==> config.mk <==
export PLATFORM = ihp-sg13g2
export DESIGN_NAME = axis_mash_n
export DESIGN_NICKNAME = d
export VERILOG_FILES = /design/src/rtl/mash_pkg.sv /design/src/rtl/mash_efm_stage.sv /design/src/rtl/axis_mash_n.sv
export SDC_FILE = /design/constraint.sdc
export NUM_CORES = 1
export LEC_CHECK = 0
export BUFFER_PORTS_ARGS = -buffer_cell sg13g2_buf_2
export CAP_MARGIN = 20
export CORE_ASPECT_RATIO = 1.4
export CORE_MARGIN = 20
export CORE_UTILIZATION = 55
export CTS_CLUSTER_DIAMETER = 30
export CTS_CLUSTER_SIZE = 4
export DETAILED_ROUTE_END_ITERATION = 6
export PLACE_DENSITY = 0.73
export SETUP_SLACK_MARGIN = 0.5
export SYNTH_ARGS = -nofsm -noshare
export SYNTH_HDL_FRONTEND = slang
export SYNTH_HIERARCHICAL = 1
export SYNTH_SLANG_ARGS = --single-unit
==> constraint.sdc <==
create_clock -name aclk -period 4.7 [get_ports aclk]
set_input_delay 0 -clock aclk [delete_from_list [all_inputs] [get_ports aclk]]
set_output_delay 0 -clock aclk [all_outputs]
set_load 0.01 [all_outputs]
==> src/rtl/mash_pkg.sv <==
// ---------------------------------------------------------------------------
// mash_pkg
// Shared constants for the axis_mash_n MASH delta-sigma modulator:
//   - MASH_MAX_ORDER_LIMIT : largest supported cascade depth
//   - MASH_BINOM           : signed noise-cancellation coefficients
//                            (-1)^j * C(k-1, j), indexed [k-1][j]
//   - mash_min_dac_bw()    : smallest signed output width for an order
//   - MASH_LFSR_SEED/TAPS  : dither LFSR constants (MASH_DITHER_EN builds)
// ---------------------------------------------------------------------------
package mash_pkg;

    localparam int MASH_MAX_ORDER_LIMIT = 4;

    // Row k-1 holds the coefficients applied to c_k[n], c_k[n-1], ...
    localparam int MASH_BINOM [MASH_MAX_ORDER_LIMIT][MASH_MAX_ORDER_LIMIT] = '{
        '{1,  0, 0,  0},
        '{1, -1, 0,  0},
        '{1, -2, 1,  0},
        '{1, -3, 3, -1}
    };

    // Fibonacci LFSR x^16 + x^14 + x^13 + x^11 + 1 -> bits 15, 13, 12, 10
    localparam logic [15:0] MASH_LFSR_SEED = 16'hACE1;
    localparam logic [15:0] MASH_LFSR_TAPS = 16'hB400;

    // Order K spans [-(2^(K-1)-1), 2^(K-1)], which needs K+1 signed bits.
    function automatic int mash_min_dac_bw(input int order);
        return order + 1;
    endfunction

endpackage

==> src/rtl/mash_efm_stage.sv <==
// ---------------------------------------------------------------------------
// mash_efm_stage
// One first-order error-feedback stage of the MASH cascade: accumulator,
// carry output and a shift register of past carries.
// Ports:
//   i_clk, i_rst_n : clock, asynchronous active-low reset
//   i_en           : advance the stage (one accepted sample)
//   i_clr          : stage disabled; force in/acc/carry to 0, clear history
//   i_cin          : carry-in to the adder (dither bit on stage 1)
//   i_in           : stage input
//   o_acc_next     : post-update accumulator value (feeds the next stage)
//   o_carry        : carry of the current sample
//   o_hist         : past carries, bit 0 = c[n-1], bit 1 = c[n-2], ...
// ---------------------------------------------------------------------------
module mash_efm_stage #(
    parameter int WIDTH  = 16,
    parameter int HIST_D = 2
) (
    input  logic              i_clk,
    input  logic              i_rst_n,
    input  logic              i_en,
    input  logic              i_clr,
    input  logic              i_cin,
    input  logic [WIDTH-1:0]  i_in,
    output logic [WIDTH-1:0]  o_acc_next,
    output logic              o_carry,
    output logic [HIST_D-1:0] o_hist
);

    logic [WIDTH-1:0]  r_acc;
    logic [HIST_D-1:0] r_hist;
    logic [WIDTH:0]    w_sum;

    // The top bit of the WIDTH+1 sum is the overflow, which is the carry.
    assign w_sum      = {1'b0, r_acc} + {1'b0, i_in} + {{WIDTH{1'b0}}, i_cin};
    assign o_acc_next = i_clr ? '0 : w_sum[WIDTH-1:0];
    assign o_carry    = i_clr ? 1'b0 : w_sum[WIDTH];
    assign o_hist     = r_hist;

    always_ff @(posedge i_clk or negedge i_rst_n) begin
        if (!i_rst_n) begin
            r_acc  <= '0;
            r_hist <= '0;
        end else if (i_en) begin
            r_acc  <= o_acc_next;
            r_hist <= i_clr ? '0 : ((r_hist << 1) | HIST_D'(o_carry));
        end
    end

endmodule

==> src/rtl/axis_mash_n.sv <==
// ---------------------------------------------------------------------------
// axis_mash_n
// Multi-stage MASH 1-1-..-1 delta-sigma modulator with AXI-Stream handshake.
// Unsigned samples in, signed multi-level code out.
// Optional feature macro: MASH_DITHER_EN (16-bit LFSR carry-in dither on
// stage 1). Without it the carry-in is 0.
// Ports:
//   aclk, arst_n          : clock, asynchronous active-low reset
//   order_sel             : runtime order, 0 or > MAX_ORDER means MAX_ORDER
//   s_axis_data_*         : input stream (unsigned WIDTH-bit samples)
//   m_axis_data_*         : output stream (signed DAC_BW-bit code)
//   dsm_data              : stage-1 carry of the sample on m_axis_data_tdata
// ---------------------------------------------------------------------------
module axis_mash_n
    import mash_pkg::*;
#(
    parameter int WIDTH     = 16,
    parameter int MAX_ORDER = 3,
    parameter int DAC_BW    = 4
) (
    input  logic              aclk,
    input  logic              arst_n,
    input  logic [2:0]        order_sel,
    input  logic [WIDTH-1:0]  s_axis_data_tdata,
    input  logic              s_axis_data_tvalid,
    output logic              s_axis_data_tready,
    output logic [DAC_BW-1:0] m_axis_data_tdata,
    output logic              m_axis_data_tvalid,
    input  logic              m_axis_data_tready,
    output logic              dsm_data
);

    localparam int HIST_D = (MAX_ORDER > 1) ? MAX_ORDER - 1 : 1;

    generate
        if (MAX_ORDER < 1 || MAX_ORDER > MASH_MAX_ORDER_LIMIT) begin : g_bad_order
            $error("axis_mash_n: MAX_ORDER must be 1..4");
        end
        if (DAC_BW < mash_min_dac_bw(MAX_ORDER)) begin : g_bad_bw
            $error("axis_mash_n: DAC_BW too small for MAX_ORDER");
        end
    endgenerate

    logic                     w_accept;
    logic                     w_cin;
    logic [2:0]               w_order;
    logic [MAX_ORDER-1:0]     w_active;
    logic [MAX_ORDER-1:0]     w_carry;
    logic [WIDTH-1:0]         w_in       [MAX_ORDER];
    logic [WIDTH-1:0]         w_acc_next [MAX_ORDER];
    logic [HIST_D-1:0]        w_hist     [MAX_ORDER];
    logic signed [DAC_BW-1:0] w_y;

    logic signed [DAC_BW-1:0] r_tdata;
    logic                     r_tvalid;
    logic                     r_dsm;

    // Single output register: a new sample may enter whenever the register
    // is empty or is being drained on this same edge.
    assign s_axis_data_tready = !r_tvalid || m_axis_data_tready;
    assign w_accept           = s_axis_data_tvalid && s_axis_data_tready;

    assign w_order = (order_sel == 3'd0 || order_sel > 3'(MAX_ORDER))
                   ? 3'(MAX_ORDER) : order_sel;

    always_comb begin
        w_active = '0;
        for (int k = 0; k < MAX_ORDER; k++) begin
            w_active[k] = (k < int'(w_order));
        end
    end

`ifdef MASH_DITHER_EN
    logic [15:0] r_lfsr;

    always_ff @(posedge aclk or negedge arst_n) begin
        if (!arst_n) begin
            r_lfsr <= MASH_LFSR_SEED;
        end else if (w_accept) begin
            r_lfsr <= {r_lfsr[14:0], ^(r_lfsr & MASH_LFSR_TAPS)};
        end
    end

    assign w_cin = r_lfsr[0];
`else
    assign w_cin = 1'b0;
`endif

    // Each stage integrates the freshly updated accumulator of the stage
    // before it, so the whole cascade settles within one cycle. Disabled
    // stages are cleared on every accept, which also wipes their history on
    // the accept where the order drops.
    generate
        for (genvar gi = 0; gi < MAX_ORDER; gi++) begin : g_stage
            if (gi == 0) begin : g_first
                assign w_in[gi] = s_axis_data_tdata;
            end else begin : g_rest
                assign w_in[gi] = w_acc_next[gi-1];
            end

            mash_efm_stage #(
                .WIDTH  (WIDTH),
                .HIST_D (HIST_D)
            ) u_stage (
                .i_clk      (aclk),
                .i_rst_n    (arst_n),
                .i_en       (w_accept),
                .i_clr      (!w_active[gi]),
                .i_cin      ((gi == 0) ? w_cin : 1'b0),
                .i_in       (w_in[gi]),
                .o_acc_next (w_acc_next[gi]),
                .o_carry    (w_carry[gi]),
                .o_hist     (w_hist[gi])
            );
        end
    endgenerate

    // Noise cancellation: y = sum_k sum_j (-1)^j C(k-1,j) c_k[n-j].
    // Gating by w_active matters on the accept where the order drops: the
    // dropped stage's history still holds old carries at that moment.
    always_comb begin
        w_y = '0;
        for (int k = 0; k < MAX_ORDER; k++) begin
            if (w_active[k] && w_carry[k]) begin
                w_y = w_y + DAC_BW'(MASH_BINOM[k][0]);
            end
            for (int j = 1; j < MAX_ORDER; j++) begin
                if (w_active[k] && w_hist[k][j-1]) begin
                    w_y = w_y + DAC_BW'(MASH_BINOM[k][j]);
                end
            end
        end
    end

    always_ff @(posedge aclk or negedge arst_n) begin
        if (!arst_n) begin
            r_tdata  <= '0;
            r_tvalid <= 1'b0;
            r_dsm    <= 1'b0;
        end else if (w_accept) begin
            r_tdata  <= w_y;
            r_tvalid <= 1'b1;
            r_dsm    <= w_carry[0];
        end else if (m_axis_data_tready) begin
            r_tvalid <= 1'b0;
        end
    end

    assign m_axis_data_tdata  = r_tdata;
    assign m_axis_data_tvalid = r_tvalid;
    assign dsm_data           = r_dsm;

endmodule

### Word-level counts from Yosys, hierarchy flattened

Index checks and enable logic that the tools add are counted.

| word-level totals | value |
|---|---|
| register bits after elaboration | 57 |
| bits in latches | 0 |
| RAM bits | 0 |
| bits in read-only memories | 0 |
| input bits | 23 |
| output and inout bits | 7 |
| logic and storage cells | 51 |
| memories | 0 |

| cells by class | value |
|---|---|
| $add $sub $neg | 8 |
| multiply operators | 0 |
| divide/modulo/power cells | 0 |
| order comparisons | 4 |
| equality and inequality tests | 0 |
| shift-type cells | 0 |
| mux-type cells | 17 |
| bitwise operators | 2 |
| reductions and logical operators | 12 |

Operators by type and width:

| kind | number |
|---|---|
| adder 16 x 16 -> 17 bit | 3 |
| two-way mux 16 bit | 3 |
| two-way mux 4 bit | 5 |
| adder 4 x 2 -> 4 bit (second input constant) | 4 |
| logical AND 1 bit | 7 |
| two-way mux 1 bit | 7 |
| less-than comparator 1 x 3 -> 1 bit (first input constant) | 2 |
| adder 4 x 1 -> 4 bit (second input constant) | 1 |
| greater-than comparator 3 x 2 -> 1 bit (second input constant) | 1 |
| zero test 3 bit | 1 |
| less-than comparator 2 x 3 -> 1 bit (first input constant) | 1 |
| two-way mux 3 bit | 1 |
| logical OR 1 bit | 2 |
| two-way mux 2 bit | 1 |
| bitwise OR 2 x 1 -> 2 bit | 1 |
| nonzero test 2 bit | 1 |
| zero test 1 bit | 1 |
| bitwise OR 1 bit (first input constant) | 1 |

### Logic depth before layout (Yosys ltp)

Gate-level depths: netlist (run 1).

| depth | value |
|---|---|
| depth after elaboration | 17 |
| gate-level depth with buffers | 36 |

### Hierarchy

Netlist (run 1), hierarchy kept.

By module, submodules not included:

| module | instances | cells an instance | area each (um2) |
|---|---|---|---|
| mash_efm_stage | 3 | 254 | 3316.5 |
| axis_mash_n | 1 | 95 | 1152.0 |

### Worst setup path after synthesis (run 1)

OpenSTA, ideal clock, no wires.

| timing path | value |
|---|---|
| kind | reg-to-reg |
| from | register g_stage[0].u_stage.r_acc[0] |
| to | register r_tdata[1] (netlist: m_axis_data_tdata[1]) |
| arrival | 3958 ps |
| path slack | 612 ps |
| stages on the path, launching flop included | 36 |
| buffers on the path | 3 |
| clock period less this slack | 4088 ps |
| cells stage by stage | dfrbpq_1 a21oi_1 or3_1 a21oi_1 o21ai_1 buf_1 nand3_1 nand4_1 nor3_1 xor2_1 nor2_1 inv_1 buf_1 nand3_1 a22oi_1 or2_1 nor3_1 xor2_1 nor2_1 or2_2 a221oi_1 o21ai_1 a21o_1 buf_4 a21o_1 a221oi_1 nor2_1 a21oi_1 nor2_1 inv_1 o21ai_1 a221oi_1 xnor2_1 nor2_1 xnor2_1 o21ai_1 |

RTL lines:

| element | line | source |
|---|---|---|
| start, declared | mash_efm_stage.sv:30 | `logic [WIDTH-1:0] r_acc;` |
| start signal, assigned | mash_efm_stage.sv:45 | `r_acc <= o_acc_next;` |
| end signal, assigned | axis_mash_n.sv:141 | `r_tdata <= w_y;` |
| end, declared | axis_mash_n.sv:54 | `logic signed [DAC_BW-1:0] r_tdata;` |

### Final worst setup path (run 1)

| timing path | value |
|---|---|
| from | register g_stage[0].u_stage.r_acc[0] |
| to | register g_stage[0].u_stage.r_acc[9] |

| between the ends | value |
|---|---|
| word-level cells in the longest chain between the ends | 2 |

Ends and longest elaborated chain:

| element | line | source |
|---|---|---|
| adder 16 x 16 -> 17 bit | mash_efm_stage.sv:35 | `assign w_sum = {1'b0, r_acc} + {1'b0, i_in} + {{WIDTH{1'b0}}, i_cin};` |
| two-way mux 16 bit | mash_efm_stage.sv:36 | `assign o_acc_next = i_clr ? '0 : w_sum[WIDTH-1:0];` |

Every way passes these cells.
A chain may end at the register's enable or synchronous reset.

==> summary.txt, run 1 <==
Status: finished with violations
Failing checks: max-fanout violations, negative setup slack
Chip Width: 158 microns
Io pins: 30
Final Skew: 0.00503 ns
Mean routed wirelength per cell: 23.5 microns
GR Util Metal2: 27.6%
CP Launch Type: flip-flop
CTS clk-pin slew, worst paths: 0.03 ns
CP Max Fanout: 6
Final wirelength: 24.8 mm
Row Count: 43
Cell mode on critical path: buf_1
Critical path data required time: 4.85 ns
Post-layout nets: 1,076
Critical Path End Type: flip-flop
Commonest non-fill, non-tap cells in the layout: buf_1 (150), nor2_1 (96), o21ai_1 (90), nand2_1 (67), buf_2 (61)
Commonest non-fill, non-tap cell in the layout: buf_1
Largest net degree at the start of global routing: 17
Antenna Violating Nets Remaining: 0
Root cell of the clock tree: buf_8
Crit Path Category: reg -> reg
Warnings from Yosys: 6
Die Span Y: 206 microns
Max Root-Sink Buffers: 2
Vias in the first global route: 6,163
Max-fanout violation count: 1
Final Slew Violations: 0
Metal4 Usage GRT: 1.50%
Initial Util: 56.3%
Die area: 32,600 sq um
Routed vias/inst: 6.71
CTS tree: done
Peak per-stage delay on the critical path: 0.21 ns
Initial DRT Pass Iterations: 4
CTS buffer count: 17
Clock tree sinks: 57
Final setup fails: 1
Cell area after synthesis: 10,800 sq um
Total core area: 19,200 sq um
Synth Instances: 840
DR vias: 7,096
Metal3 usage: 11.8%
Worst hold slack: 0.0656 ns
Grt total ovfl: 0
Period utilization: 108%
Diode count: 0
GR Util All Layers: 9.63%
Initial antenna violation count: 0
Tmin final: 5.07 ns
Critical-path top delay cell: or3_1
F_max: 197 MHz
MaxCap Viol Count: 0
Type of the worst min-delay path: in -> reg
P&R area growth vs syn: 21.7%
Drc violations: 0
Port buffer count: 29
Setup WS post-layout: -0.370 ns
GPL Wtd Cong: 0.492
Critical Path AT: 5.22 ns
Tapcell Cnt: 0
Hpwl dp: 16.0 mm
First-pass GRT wire length: 37.4 mm
Final Hold Fails: 0
RSZ-0062 raised after global routing: true
Syn Area/Cell: 12.9 sq um
Clk Latency, worst-skew pair: 0.29 ns
Proportion of layout cells with a drive suffix above 1: 13.6%
Busiest grt layer: Metal2
Slew headroom: 83.5%
Initial DRC count: 659
H-tree depth: 4
Worst Max-Slew Pin Slew: 0.413 ns
-- sequential cells by signal, summed over array words and instances (netlist names) --
| signal | count |
|---|---|
| m_axis_data_tvalid | 1 |
| dsm_data | 1 |
| g_stage.u_stage/o_hist | 3 |
| g_stage.u_stage/r_acc | 48 |
| m_axis_data_tdata | 4 |
-- stage by stage --
stage / cell area [sq um] / utilization, % / cells / setup TNS, ns / setup WS (ns)
finish: 13200 / 68.6 / 1058 / -0.370 / -0.370
global route: 13200 / 68.6 / 1058 / -0.877 / -0.568
CTS: 12600 / 65.5 / 1010 / 0 / 0.494
detailed placement: 11000 / 57.3 / 899 / -0.0221 / -0.0221
global placement: 11000 / 57.3 / 899 / 0 / 0.282
floorplan: 10900 / - / 854 / 0 / 0.612
-- cell type report --
cell class / instances / area (sq um)
clock inverters: 7 / 38.1
repair buffers: 220 / 1850
clock buffers: 17 / 749
multi-input cells: 696 / 7350
inverters: 46 / 265
fillers: 961 / 6030
tie cells: 15 / 109
flip-flops and latches: 57 / 2800
-- worst paths after layout --
path | to | startpoint | slack (ns) | depth (start not counted)
worst max-delay path | g_stage[0].u_stage/r_acc[9] | g_stage[0].u_stage/r_acc[0] | -0.37 | 61
worst min-delay path | g_stage[0].u_stage/r_acc[15] | s_axis_data_tdata[15] | 0.07 | 4
worst max register to register | g_stage[0].u_stage/r_acc[9] | g_stage[0].u_stage/r_acc[0] | -0.37 | 61
worst min register to register | m_axis_data_tdata[1] | m_axis_data_tdata[1] | 0.28 | 2
max in group asynchronous | g_stage[2].u_stage/r_acc[4] | arst_n | 3.59 | 5
min in group asynchronous | m_axis_data_tdata[0] | arst_n | 0.29 | 2
-- metal layers --
metal / up-vias / routed length (microns)
Metal1: 3386 / -
Metal2: 3218 / 12800
Metal3: 488 / 8850
Metal4: 4 / 3130
Metal5: - / 11
-- repair_timing --
action / CTS / global route
setup endpoints to repair: 4 / 6
setup buffers: 84 / 48
hold endpoints to repair: 7 / 0
resized for setup: 28 / 55
hold buffers: 3 / 0
pin swaps: 22 / 63
-- worst max-delay path: cells and delay by family (launching register included) --
family / cells / cell delay, ns
flops: 1 / 0.20
compound gates: 5 / 0.40
buf+inv: 52 / 3.74
simple gates: 4 / 0.58
Power of run 1 is left out: the tool's default activity adds up to more than one toggle a clock period on the data nets, which glitch-free logic cannot reach.
==> inputs of run 2 (changes only) <==
Settings changed: SKIP_LAST_GASP from default to 1.
==> run 2 against run 1 <==
The flow still finishes with violations (max-fanout violations, negative setup slack). Final area shrank 0.59%. Via count shrank 0.24%. Core utilization shrank 0.41 points. Hold slack lost 0.010 ns. Setup slack lost 0.034 ns. Clock-buffer cell count is the same. Cell count is the same.
==> summary.txt, run 2 (synthesis results as in run 1) <==
Status: finished with violations (unchanged)
Failing checks: max-fanout violations, negative setup slack (unchanged)
Io pins: 30 (unchanged)
Total negative slack: -0.404 ns (was -0.370 ns)
CTS tree: done (unchanged)
Uppermost layer routed: Metal5 (unchanged)
Root cell of the clock tree: buf_8 (unchanged)
Commonest non-fill, non-tap cells in the layout: buf_1 (158), nor2_1 (96), o21ai_1 (90), nand2_1 (67), buf_2 (53) (was buf_1 (150), nor2_1 (96), o21ai_1 (90), nand2_1 (67), buf_2 (61))
Critical-path top delay cell: or3_1 (unchanged)
Worst Hold End: g_stage[0].u_stage/r_acc[15] (unchanged)
Grt total ovfl: 0 (unchanged)
Largest net degree at the start of global routing: 17 (unchanged)
Period utilization: 109% (was 108%)
R2r setup slk: -0.40 ns (was -0.37 ns)
Worst hold slack: 0.0551 ns (was 0.0656 ns)
Peak per-stage delay on the critical path: 0.21 ns (about the same)
Mean routed wirelength per cell: 23.3 microns (was 23.5 microns)
Cell mode on critical path: buf_1 (unchanged)
Final setup fails: 1 (unchanged)
Max FFs per register: 48 (unchanged)
CP Max Fanout: 6 (unchanged)
Initial Util: 56.3% (unchanged)
Crit Path Category: reg -> reg (unchanged)
CP Launch Type: flip-flop (unchanged)
Die Span Y: 206 microns (unchanged)
RSZ-0062 raised after global routing: true (unchanged)
Buf+Inv Stages, Crit Path: 52 (unchanged)
Initial DRC count: 589 (was 659)
Diode count: 0 (unchanged)
Commonest non-fill, non-tap cell in the layout: buf_1 (unchanged)
Type of the worst min-delay path: in -> reg (unchanged)
Clock tree sinks: 57 (unchanged)
Tmin final: 5.10 ns (was 5.07 ns)
Die area: 32,600 sq um (unchanged)
Chip Width: 158 microns (unchanged)
Proportion of layout cells with a drive suffix above 1: 12.4% (was 13.6%)
Metal4 wire len: 2.91 mm (was 3.13 mm)
Final Skew: 0.00921 ns (was 0.00503 ns)
Initial DRT Pass Iterations: 5 (was 4)
F_max: 196 MHz (was 197 MHz)
Reg with most FFs: g_stage.u_stage/r_acc (unchanged)
DR vias: 7,079 (was 7,096)
Worst hold stages: 4 (unchanged)
Final Slew Violations: 0 (unchanged)
RR Endpoint: g_stage[0].u_stage/r_acc[9] (unchanged)
CTS buffer count: 17 (unchanged)
Reg-to-reg startpoint: g_stage[0].u_stage/r_acc[0] (unchanged)
Post-layout util: 68.2% (was 68.6%)
Tapcell Cnt: 0 (unchanged)
Worst r2r path cells: 61 (unchanged)
Row Count: 43 (unchanged)
DR WL Metal3: 8.89 mm (was 8.85 mm)
Critical Path End Type: flip-flop (unchanged)
Hold_sp: s_axis_data_tdata[15] (unchanged)
GR Util All Layers: 9.63% (unchanged)
Vias in the first global route: 6,163 (unchanged)
Max Root-Sink Buffers: 2 (unchanged)
GPL Wtd Cong: 0.492 (unchanged)
DRT Metal2 WL: 12.9 mm (was 12.8 mm)
CTS clk-pin slew, worst paths: 0.03 ns (about the same)
CP delay by family, top: buffers and inverters (unchanged)
Antenna Violating Nets Remaining: 0 (unchanged)
First-pass GRT wire length: 37.4 mm (unchanged)
Final Hold Fails: 0 (unchanged)
Port buffer count: 29 (unchanged)
Clk Latency, worst-skew pair: 0.30 ns (was 0.29 ns)
Dpl ws: -0.0221 ns (unchanged)
Critical Path AT: 5.26 ns (was 5.22 ns)
Post-layout nets: 1,076 (unchanged)
Max-fanout violation count: 1 (unchanged)
MaxCap Viol Count: 0 (unchanged)
Hpwl dp: 16.0 mm (unchanged)
Initial antenna violation count: 0 (unchanged)
H-tree depth: 4 (unchanged)
Setup WS post-layout: -0.404 ns (was -0.370 ns)
Slew headroom: 83.0% (was 83.5%)
Drc violations: 0 (unchanged)
Worst Max-Slew Pin Slew: 0.427 ns (was 0.413 ns)
P&R area growth vs syn: 21.0% (was 21.7%)
Routed vias/inst: 6.69 (was 6.71)
Critical path data required time: 4.85 ns (about the same)
Final wirelength: 24.7 mm (was 24.8 mm)
Total core area: 19,200 sq um (unchanged)
[run 2: cell count changes in the layout (fill, tap and decap cells not counted)]
cell / delta
nor3_2: -1
and2_1: +1
and2_2: -1
buf_16: -1
a21oi_1: +3
a21oi_2: -3
buf_4: +1
inv_8: -1
buf_2: -8
inv_4: +1
buf_1: +8
nor3_1: +1
[run 2: final cells by class]
cell class	instances	area [sq um]
Inverter	46	258
Timing Repair Buffer	220	1810
Clock inverter	7	38.1
Clock buffer	17	749
Sequential cell	57	2800
Fill cell	953	6110
Multi-Input combinational cell	696	7320
Tie cell	15	109
[run 2: worst max path at each step]
| stage | slack (ns) | depth (start not counted) | end | from |
|---|---|---|---|---|
| after detailed placement | -0.02 | 31 | m_axis_data_tdata[1] | g_stage[0].u_stage/r_acc[2] |
| after CTS | 0.49 | 40 | g_stage[2].u_stage/r_acc[15] | g_stage[0].u_stage/r_acc[0] |
| after floorplan | 0.61 | 35 | m_axis_data_tdata[1] | g_stage[0].u_stage/r_acc[0] |
| final | -0.40 | 61 | g_stage[0].u_stage/r_acc[9] | g_stage[0].u_stage/r_acc[0] |
| after global placement | 0.28 | 32 | m_axis_data_tdata[1] | g_stage[0].u_stage/r_acc[2] |
| after global routing | -0.59 | 61 | g_stage[0].u_stage/r_acc[9] | g_stage[0].u_stage/r_acc[4] |
[run 2: repair_timing]
action | 4_1_cts | 5_1_grt
setup buffers | 84 | 48
resized for setup | 28 | 39
hold buffers | 3 | 0
setup endpoints to repair | 4 | 6
gates cloned | 0 | 0
endpoints found under the hold margin | 7 | 0
pin swaps | 22 | 52
[run 2: stage by stage]
stage | instance area [sq um] | cells
final | 13100 | 1058
after global routing | 13100 | 1058
after CTS | 12600 | 1010
after detailed placement | 11000 | 899
after global placement | 11000 | 899
after floorplan | 10900 | 854
[run 2: routing by layer]
metal | up-vias | track usage [%]
Metal5 | - | 0
Metal4 | 6 | 1.50
Metal3 | 464 | 11.8
Metal2 | 3223 | 27.6
Metal1 | 3386 | -
[run 2: tightest hold or removal path: cells and delay by family]
family	cells	cell delay, ns
buf+inv	1	0.07
simple gates	2	0.15
compound gates	1	0.09
Power of run 2 is left out for the same reason.
==> inputs of run 3 (changes only) <==
Settings changed: ABC_AREA from default to 1, CORE_UTILIZATION 55 to 38, PLACE_DENSITY 0.73 to default.
==> run 3 against run 2 <==
The run ends with max-fanout violations unresolved. Critical path depth is 16 lower. Wire length fell by 45%. Clock-buffer cell count unchanged. Die area increased by 5.2%. Hold slack got worse by 0.0036 ns. Global-route usage fell by 4.0 points. Area after synthesis shrank 26%. Clock skew shrank 0.0049 ns. Largest cell class unchanged.
==> summary.txt, run 3 <==
Hpwl dp: 10.7 mm (was 16.0 mm)
F_max: 266 MHz (was 196 MHz)
Type of the worst min-delay path: in -> reg (unchanged)
Tot Pwr: 3.09 mW
Port buffer count: 29 (unchanged)
CTS clk-pin slew, worst paths: 0.03 ns (about the same)
Syn Area/Cell: 12.6 sq um (was 12.9 sq um)
Proportion of layout cells with a drive suffix above 1: 15.5% (was 12.4%)
Grt total ovfl: 0 (unchanged)
Cell mode on critical path: nand2_2 (was buf_1)
Total negative slack: 0 ns (was -0.404 ns)
Final Hold Fails: 0 (unchanged)
Initial DRT Pass Iterations: 4 (was 5)
Die area: 34,300 sq um (was 32,600 sq um)
GPL Wtd Cong: 0.456 (was 0.492)
Warnings from Yosys: 6 (unchanged)
Post-layout nets: 732 (was 1,076)
Total core area: 20,300 sq um (was 19,200 sq um)
Final setup fails: 0 (was 1)
Placed instance count: 687 (was 899)
Tapcell Cnt: 0 (unchanged)
RSZ-0062 raised after global routing: false (was true)
H-tree depth: 4 (unchanged)
Final Slew Violations: 0 (unchanged)
Synth Instances: 632 (was 840)
Max FFs per register: 48 (unchanged)
VDD IR max: 23.8 mV
Mean routed wirelength per cell: 19.0 microns (was 23.3 microns)
Commonest non-fill, non-tap cell in the layout: nand2_1 (was buf_1)
DRT Metal2 WL: 7.89 mm (was 12.9 mm)
Antenna Violating Nets Remaining: 0 (unchanged)
Worst Max-Slew Pin Slew: 0.250 ns (was 0.427 ns)
GR Util All Layers: 5.61% (was 9.63%)
Initial antenna violation count: 0 (unchanged)
Final wirelength: 13.5 mm (was 24.7 mm)
CP Max Fanout: 4 (was 6)
Root cell of the clock tree: buf_8 (unchanged)
Diode count: 0 (unchanged)
Row Count: 44 (was 43)
Critical path data required time: 4.88 ns (was 4.85 ns)
Metal4 wire len: 342 microns (was 2.91 mm)
P&R area growth vs syn: 16.0% (was 21.0%)
Status: finished with violations (unchanged)
CTS tree: done (unchanged)
DR WL Metal3: 5.31 mm (was 8.89 mm)
DR vias: 4,102 (was 7,079)
Routed vias/inst: 5.75 (was 6.69)
Initial Util: 39.3% (was 56.3%)
CTS buffer count: 17 (unchanged)
Clk Latency, worst-skew pair: 0.29 ns (was 0.30 ns)
Chip Width: 162 microns (was 158 microns)
MaxCap Viol Count: 0 (unchanged)
Failing checks: max-fanout violations (was max-fanout violations, negative setup slack)
Largest net degree at the start of global routing: 17 (unchanged)
Critical-path top delay cell: dfrbpq_1 (was or3_1)
Clock tree sinks: 57 (unchanged)
Final Skew: 0.00428 ns (was 0.00921 ns)
Peak per-stage delay on the critical path: 0.20 ns (was 0.21 ns)
Crit Path Category: reg -> reg (unchanged)
Period utilization: 80.0% (was 109%)
Drc violations: 0 (unchanged)
Critical Path End Type: flip-flop (unchanged)
Reg with most FFs: g_stage.u_stage/r_acc (unchanged)
Pwr dens: 334 nW/um^2
Initial DRC count: 182 (was 589)
Io pins: 30 (unchanged)
Tmin final: 3.76 ns (was 5.10 ns)
Max Root-Sink Buffers: 2 (unchanged)
Vias in the first global route: 4,044 (was 6,163)
Max-fanout violation count: 1 (unchanged)
Buf+Inv Stages, Crit Path: 1 (was 52)
CP delay by family, top: simple AND/OR/NAND/NOR gates (was buffers and inverters)
Fin cells: 714 (was 1,058)
Die Span Y: 211 microns (was 206 microns)
Critical Path AT: 3.94 ns (was 5.26 ns)
CP Launch Type: flip-flop (unchanged)
Cell area after synthesis: 7970 sq um (was 10,800 sq um)
Worst hold slack: 0.0515 ns (was 0.0551 ns)
First-pass GRT wire length: 22.7 mm (was 37.4 mm)
Slew headroom: 90.0% (was 83.0%)
Leak pwr: 741 nW
Commonest non-fill, non-tap cells in the layout: nand2_1 (116), inv_1 (83), dfrbpq_1 (57), o21ai_1 (50) (was buf_1 (158), nor2_1 (96), o21ai_1 (90), nand2_1 (67), buf_2 (53))
==> run 3: final cells by class <==
cell class,count,area (sq um)
clock inverter,7,38.1
fill,1257,11000
timing repair buffer,55,479
sequential,57,2790
clock buffer,17,749
tie,16,116
multi-input combinational,482,4620
inverter,80,446
==> run 3: metal layers <==
metal / vias to the layer above / GRT usage [%] / part of all wire (%)
Metal5: - / 0 / 0
Metal4: 0 / 0 / 2.5
Metal3: 82 / 8.23 / 39
Metal2: 1812 / 15.0 / 58
Metal1: 2208 / - / -
==> run 3: path summary, 6_finish.rpt <==
check / from / to / slack, ns / cells past startpoint
min reg2reg: g_stage[2].u_stage/o_hist[1] / g_stage[2].u_stage/o_hist[1] / 0.29 / 2
min in group asynchronous: arst_n / g_stage[0].u_stage/r_acc[8] / 0.31 / 2
max in group asynchronous: arst_n / g_stage[2].u_stage/r_acc[5] / 3.32 / 6
min: order_sel[0] / g_stage[2].u_stage/o_hist[0] / 0.05 / 5
max reg2reg: g_stage[0].u_stage/r_acc[0] / m_axis_data_tdata[2] / 0.94 / 45
max: g_stage[0].u_stage/r_acc[0] / m_axis_data_tdata[2] / 0.94 / 45
==> run 3: what timing repair did <==
action / 4_1_cts / 5_1_grt
resized for setup: 0 / 0
setup buffers: 0 / 0
endpoints found under the hold margin: 8 / 0
hold buffers: 3 / 0
==> run 3: per-stage QoR <==
stage | instance area, sq um | util, % | setup WS (ns)
floorplan | 8080 | - | 1.42
global placement | 8410 | 41.5 | 1.19
detailed placement | 8410 | 41.5 | 0.982
CTS | 9250 | 45.6 | 0.954
global route | 9250 | 45.6 | 0.571
finish | 9250 | 45.6 | 0.939
==> run 3: worst register-to-register path, delay by kind of cell, from the launching register on <==
family                 cells  stage delay [ns]
AOI/OAI and AO/OA          3             0.27
DFF                        1             0.20
and+or+nand+nor           41             3.13
buffers and inverters      1             0.04
==> run 3: where the power goes <==
| group | total [mW] | internal (mW) | switching (mW) |
|---|---|---|---|
| Combinational | 1.36 | 0.598 | 0.760 |
| Sequential | 1.02 | 0.942 | 0.0825 |
| Clock | 0.707 | 0.513 | 0.194 |
(Power assumes the default switching activity.)
